[src/rtl/vtage_pkg.sv]
// Shared types and default sizing for the VTAGE value-table write path.
package vtage_pkg;

  localparam int unsigned VT_STORAGE_SIZE = 2048;
  localparam int unsigned VT_DATA_WIDTH   = 32;
  localparam int unsigned VT_QUEUE_DEPTH  = 8;
  localparam int unsigned VT_ADDR_WIDTH   = $clog2(VT_STORAGE_SIZE);

  typedef struct packed {
    logic [VT_ADDR_WIDTH-1:0] addr;
    logic [VT_DATA_WIDTH-1:0] data;
  } vt_update_t;

  typedef enum logic {
    INIT = 1'b0,
    RUN  = 1'b1
  } vt_wr_state_e;

endpackage

[src/rtl/vtage_update_fifo.sv]
// Two-in/two-out circular queue of packed {addr, data} updates, oldest entry at head.
module vtage_update_fifo #(
  parameter int unsigned Depth = 8,
  parameter int unsigned Width = 43,
  localparam int unsigned IdxW = $clog2(Depth),
  localparam int unsigned CntW = $clog2(Depth) + 1
) (
  input  logic             clk,
  input  logic             rst,
  input  logic             flush,
  input  logic             push_a,
  input  logic             push_b,
  input  logic [Width-1:0] din_a,
  input  logic [Width-1:0] din_b,
  input  logic             drain,
  output logic [Width-1:0] head,
  output logic [Width-1:0] head_next,
  output logic [CntW-1:0]  count,
  output logic [1:0]       pop_cnt,
  output logic             ready
);

  logic [Width-1:0] mem_q [Depth];
  logic [IdxW-1:0]  head_q, tail_q, tail_b;
  logic [CntW-1:0]  count_q;
  logic [1:0]       push_cnt;

  always_comb begin
    push_cnt = {1'b0, push_a} + {1'b0, push_b};
    // b lands right behind a when both arrive, otherwise it takes the tail itself
    tail_b   = push_a ? tail_q + 1'b1 : tail_q;
    if (!drain) begin
      pop_cnt = 2'd0;
    end else if (count_q >= CntW'(2)) begin
      pop_cnt = 2'd2;
    end else begin
      pop_cnt = count_q[1:0];
    end
  end

  always_ff @(posedge clk or posedge rst) begin
    if (rst) begin
      head_q  <= '0;
      tail_q  <= '0;
      count_q <= '0;
      for (int i = 0; i < Depth; i++) begin
        mem_q[i] <= '0;
      end
    end else if (flush) begin
      head_q  <= '0;
      tail_q  <= '0;
      count_q <= '0;
    end else begin
      if (push_a) mem_q[tail_q] <= din_a;
      if (push_b) mem_q[tail_b] <= din_b;
      tail_q  <= tail_q + IdxW'(push_cnt);
      head_q  <= head_q + IdxW'(pop_cnt);
      count_q <= count_q + CntW'(push_cnt) - CntW'(pop_cnt);
    end
  end

  assign head      = mem_q[head_q];
  assign head_next = mem_q[head_q + 1'b1];
  assign count     = count_q;
  assign ready     = (count_q <= CntW'(Depth - 2));

endmodule

[src/rtl/vtage_vt_writer.sv]
// VTAGE value-table write front end: zeroing sweep after reset, then in-order drain of
// queued training updates onto the table's two write ports.
module vtage_vt_writer
  import vtage_pkg::*;
#(
  parameter int unsigned P_STORAGE_SIZE = VT_STORAGE_SIZE,
  parameter int unsigned P_DATA_WIDTH   = VT_DATA_WIDTH,
  parameter int unsigned P_QUEUE_DEPTH  = VT_QUEUE_DEPTH,
  localparam int unsigned LP_ADDRESS_WIDTH = $clog2(P_STORAGE_SIZE),
  localparam int unsigned LP_CNT_WIDTH     = $clog2(P_QUEUE_DEPTH) + 1
) (
  input  logic                        clk_i,
  input  logic                        rst_i,
  input  logic                        init_req_i,
  input  logic                        upa_valid_i,
  input  logic [LP_ADDRESS_WIDTH-1:0] upa_addr_i,
  input  logic [P_DATA_WIDTH-1:0]     upa_data_i,
  input  logic                        upb_valid_i,
  input  logic [LP_ADDRESS_WIDTH-1:0] upb_addr_i,
  input  logic [P_DATA_WIDTH-1:0]     upb_data_i,
  output logic                        up_ready_o,
  output logic                        wra_valid_o,
  output logic [LP_ADDRESS_WIDTH-1:0] wra_addr_o,
  output logic [P_DATA_WIDTH-1:0]     wra_data_o,
  output logic                        wrb_valid_o,
  output logic [LP_ADDRESS_WIDTH-1:0] wrb_addr_o,
  output logic [P_DATA_WIDTH-1:0]     wrb_data_o,
  output logic                        init_done_o,
  output logic [LP_CNT_WIDTH-1:0]     count_o
);

  localparam int unsigned EntryW = LP_ADDRESS_WIDTH + P_DATA_WIDTH;

  vt_wr_state_e                state_q, state_d;
  logic [LP_ADDRESS_WIDTH-1:0] ptr_q, ptr_d;

  logic              ready;
  logic              push_a, push_b;
  logic              drain;
  logic [1:0]        pop_cnt;
  logic [EntryW-1:0] head, head_next;

  logic [LP_ADDRESS_WIDTH-1:0] head_addr, next_addr;
  logic [P_DATA_WIDTH-1:0]     head_data, next_data;

  assign push_a = upa_valid_i & ready;
  assign push_b = upb_valid_i & ready;
  // A re-init request wipes the queue, so nothing from it is written that cycle either
  assign drain  = (state_q == RUN) & ~init_req_i;

  vtage_update_fifo #(
    .Depth (P_QUEUE_DEPTH),
    .Width (EntryW)
  ) u_fifo (
    .clk       (clk_i),
    .rst       (rst_i),
    .flush     (init_req_i),
    .push_a    (push_a),
    .push_b    (push_b),
    .din_a     ({upa_addr_i, upa_data_i}),
    .din_b     ({upb_addr_i, upb_data_i}),
    .drain     (drain),
    .head      (head),
    .head_next (head_next),
    .count     (count_o),
    .pop_cnt   (pop_cnt),
    .ready     (ready)
  );

  assign head_addr = head[P_DATA_WIDTH +: LP_ADDRESS_WIDTH];
  assign head_data = head[P_DATA_WIDTH-1:0];
  assign next_addr = head_next[P_DATA_WIDTH +: LP_ADDRESS_WIDTH];
  assign next_data = head_next[P_DATA_WIDTH-1:0];

  always_comb begin
    state_d = state_q;
    ptr_d   = ptr_q;
    if (init_req_i) begin
      state_d = INIT;
      ptr_d   = '0;
    end else if (state_q == INIT) begin
      ptr_d = ptr_q + LP_ADDRESS_WIDTH'(2);
      if (ptr_q == LP_ADDRESS_WIDTH'(P_STORAGE_SIZE - 2)) begin
        state_d = RUN;
      end
    end
  end

  always_ff @(posedge clk_i or posedge rst_i) begin
    if (rst_i) begin
      state_q <= INIT;
      ptr_q   <= '0;
    end else begin
      state_q <= state_d;
      ptr_q   <= ptr_d;
    end
  end

  always_comb begin
    wra_valid_o = 1'b0;
    wra_addr_o  = '0;
    wra_data_o  = '0;
    wrb_valid_o = 1'b0;
    wrb_addr_o  = '0;
    wrb_data_o  = '0;
    if (state_q == INIT) begin
      // Sweep pair is held off while reset is asserted so the table sees no writes
      if (!rst_i) begin
        wra_valid_o = 1'b1;
        wra_addr_o  = ptr_q;
        wrb_valid_o = 1'b1;
        wrb_addr_o  = ptr_q + 1'b1;
      end
    end else begin
      wra_addr_o  = head_addr;
      wra_data_o  = head_data;
      wrb_addr_o  = next_addr;
      wrb_data_o  = next_data;
      wrb_valid_o = (pop_cnt == 2'd2);
      // Same-address pair: only the younger (port b) value is written
      wra_valid_o = (pop_cnt != 2'd0) && !((pop_cnt == 2'd2) && (head_addr == next_addr));
    end
  end

  assign up_ready_o  = ready;
  assign init_done_o = (state_q == RUN);

endmodule
[config.mk]
export PLATFORM = asap7
export DESIGN_NAME = vtage_vt_writer
export DESIGN_NICKNAME = d
export VERILOG_FILES = /design/src/rtl/vtage_pkg.sv /design/src/rtl/vtage_update_fifo.sv /design/src/rtl/vtage_vt_writer.sv
export SDC_FILE = /design/constraint.sdc
export NUM_CORES = 2
export LEC_CHECK = 0
export BUFFER_PORTS_ARGS = -buffer_cell BUFx3_ASAP7_75t_R
export CORE_UTILIZATION = 40
export CORNER = TC
export DETAILED_ROUTE_END_ITERATION = 16
export PLACE_DENSITY = 0.65
export SYNTH_ARGS = -nofsm -noshare
export SYNTH_HDL_FRONTEND = slang
export SYNTH_SLANG_ARGS = --single-unit
[constraint.sdc]
# times in ps, capacitances in fF
create_clock -name clk_i -period 1642 [get_ports clk_i]
set_input_delay 82.1 -clock clk_i [delete_from_list [all_inputs] [get_ports clk_i]]
set_output_delay 82.1 -clock clk_i [all_outputs]
set_load 1 [all_outputs]
==> impl_metrics.py <==
metrics = {
    "synth": {
        "synth_area_um2": 366.7,
        "async_flop_share_pct": 100.0,
        "synth_top_area_share_pct": 37.73,
        "ys_seq_area_share_pct": 37.73,
        "synthTopCellsByCount": "365 x DFFASRHQNx1, 318 x BUFx2, 261 x INVx1",
        "synth-seq-cells": 365,
        "yosysTopAreaCell": "DFFASRHQNx1",
        "synth_cell_types": 38,
        "synthCells": 2557,
        "yosysMostFrequentCell": "DFFASRHQNx1",
        "yosysWarnings": 1,
        "avgSynthCellArea_um2": 0.1434,
        "ys_top_cells_by_area": "DFFASRHQNx1 38%, OA222x2 8.8%, OAI22x1 7.2%",
        "synth_ff_type": "DFFASRHQNx1",
    },
    "worst_hold_path": {
        "hold_depth": 3,
        "worstHoldPathType": "input pin to flip-flop",
        "holdPathEnd": "u_fifo.mem_q[220]$_DFFE_PP0P_",
        "hp-start": "upb_data_i[5]",
    },
    "critical_path": {
        "endpoint_kind": "output port",
        "startpoint_type": "flip-flop",
        "crit_required_ps": 1560,
        "crit_start": "u_fifo.head_q[0]$_DFF_PP0_",
        "rrSetupSlack_ps": 1118,
        "crit_type": "flip-flop to output port",
        "ff2ff_path_depth": 7,
        "rr_endpoint": "u_fifo.mem_q[12]$_DFFE_PP0P_",
        "cp_data_arrival_time_ps": 791,
        "worstReg2RegStart": "u_fifo.count[1]$_DFF_PP0_",
        "crit_fanout": 60,
    },
    "timing": {
        "layout_min_cycle_time_ps": 872.7,
        "fmax_mhz": 1146,
        "drv_slew": 0,
        "hold_ws_ps": 6.099,
        "rsz0062_at_grt": "false",
        "skew_ps": 8.874,
        "hold_violations": 0,
        "tightestPinTransition_ps": 307.4,
        "fin_crit_sh_pct": 53.15,
        "setup_viol": 0,
        "relSlewSlack_pct": 3.947,
        "fin_tns_setup_ps": 0,
    },
    "clock_tree": {
        "hold_buffers": 0,
        "htree_levels": 1,
        "root_buffer": "BUFx8",
        "ctsResizeCount": 0,
        "cts_tree": "done",
        "insertion_delay_ps": 99,
        "clkTransAtPathRegs_ps": 21,
        "cts_buffers": 23,
        "cts_sinks": 365,
        "clockBufferDepth": 3,
        "cts_setup_buffers": 0,
    },
    "global_routing": {
        "grt_pass1_vias": 25600,
        "grt_pass1_wl_mm": 16.70,
        "overflow": 0,
        "grt_usage_pct": 13.05,
        "grt_max_degree": 124,
    },
    "floorplanning": {
        "rows": 111,
        "die_y_um": 32.28,
        "ios": 185,
        "die_area_um2": 1042,
        "dieWidth_um": 32.28,
        "start_util_pct": 40.47,
        "core_um2": 906.3,
    },
    "status": {
        "outcome": "finished, final reports clean",
    },
    "pwr": {
        "irDropWorstVdd_mv": 1.434,
        "fin_total_pwr_mw": 1.255,
        "p_leak_nw": 294.0,
        "power.density_nw_per_um2": 3190,
    },
    "routing": {
        "vias": 29990,
        "wire_per_inst_um": 3.788,
        "initialDrtViolationCount": 987,
        "viasPerCell": 9.638,
        "topRoutingLayerUsed": "M6",
        "wl_m4_mm": 1.842,
        "dr_wl_m3_mm": 5.762,
        "drc": 0,
        "first_pass_iters": 5,
        "wl_mm": 11.79,
        "wl_m2_mm": 3.740,
        "postRouteAntennaNets": 0,
    },
    "final_layout": {
        "syn2layout_area_growth_pct": 7.255,
        "layout-drive-gt1-share_pct": 32.12,
        "fill_cells": 4373,
        "final_cell_count_no_fill": 3111,
        "nets": 2912,
        "antennaDiodeCount": 0,
    },
    "run": {
        "cap_violations": 0,
    },
    "placed_design": {
        "gp_congestion": 0.5923,
        "io_buffers": 184,
        "post-place-cells": 3071,
        "place_hpwl_mm": 7.005,
    },
}
## critical path, stage by stage, from the launching register on
cell and delay, ps:
DFFASRHQNx1 132, BUFx3 76, OR3x2 116, NAND2x1 67
BUFx3 64, OA211x2 46, AO21x1 25, XOR2x2 30
OR5x1 51, OA31x2 28, BUFx3 19
## layout by cell type (no fill, tap or decap), types with 4 or more instances in the layout
| cell | netlist | layout |
|---|---|---|
| DFFASRHQNx1 | 365 | 365 |
| AO32x1 | 37 | 37 |
| AOI21x1 | 8 | 8 |
| NAND2x1 | 160 | 160 |
| AO221x1 | 15 | 15 |
| AO211x2 | 6 | 6 |
| XOR2x2 | 19 | 19 |
| INVx1 | 261 | 257 |
| OR3x1 | 76 | 76 |
| XNOR2x2 | 7 | 7 |
| INVx4 | 0 | 4 |
| AND3x1 | 38 | 38 |
| BUFx16f | 0 | 20 |
| BUFx10 | 0 | 5 |
| AOI211x1 | 12 | 12 |
| AO21x1 | 158 | 158 |
| OAI21x1 | 22 | 22 |
| OA222x2 | 185 | 185 |
| OA21x2 | 39 | 39 |
| OR4x1 | 6 | 6 |
| BUFx8 | 0 | 6 |
| AND2x2 | 69 | 69 |
| BUFx6f | 5 | 14 |
| OA211x2 | 210 | 210 |
| AOI22x1 | 172 | 172 |
| NOR2x1 | 46 | 46 |
| OAI22x1 | 182 | 182 |
| BUFx3 | 29 | 217 |
| OR2x2 | 90 | 90 |
| TIEHIx1 | 1 | 365 |
## per-layer routing
metal	up-vias	track usage (%)
M3	3133	26.68
M1	9638	-
M5	4	2.996
M2	16870	30.21
M4	338	3.841
M6	0	0
M7	-	0
## cell families after synthesis
group,Yosys count,share of synthesized area [%]
buffers and inverters,623,10.94
other,1,0.01193
and+or+nand+nor,488,11.69
adders and majority gates,3,0.1471
xor gates and xnor gates,27,1.185
AOI/OAI and AO/OA,1050,38.29
DFF,365,37.73
## flip-flops by register name (all words and copies together), names as in the netlist
| name | flops |
|---|---|
| u_fifo.count | 4 |
| u_fifo.head_q | 3 |
| init_done_o | 1 |
| u_fifo.tail_q | 3 |
| ptr_q | 10 |
| u_fifo.mem_q | 344 |
## stage by stage
stage	cell area (µm²)	setup WS [ps]	util [%]
CTS	392.9	788.6	43.35
finish	393.4	769.3	43.40
global placement	383.4	899.3	42.30
global route	393.4	757.3	43.40
floorplan	382.7	135.1	-
detailed placement	383.7	890.8	42.33
## worst max-delay path by stage
stage | end | slack [ps] | depth (start not counted)
floorplan | wra_addr_o[10] | 135 | 5
global placement | wra_valid_o | 899 | 10
detailed placement | wra_valid_o | 891 | 10
CTS | wra_valid_o | 789 | 10
global route | wra_valid_o | 757 | 10
finish | wra_valid_o | 769 | 10
## where the power goes
part / switching (mW) / internal [mW] / leakage, nW
logic: 0.230 / 0.270 / 214
registers: 0.101 / 0.443 / 66.5
clock network: 0.102 / 0.108 / 13.8
## layout make-up
type	instances	area (µm²)	area share (%)
repair buffers	234	21.84	5.552
inverters	262	11.62	2.954
clock buffers	32	8.325	2.116
flip-flops and latches	365	138.4	35.18
clock inverters	7	0.9331	0.2372
tie cells	365	15.97	4.059
well taps	278	8.106	2.061
multi-input cells	1568	188.2	47.84
(Power assumes the default switching activity.)
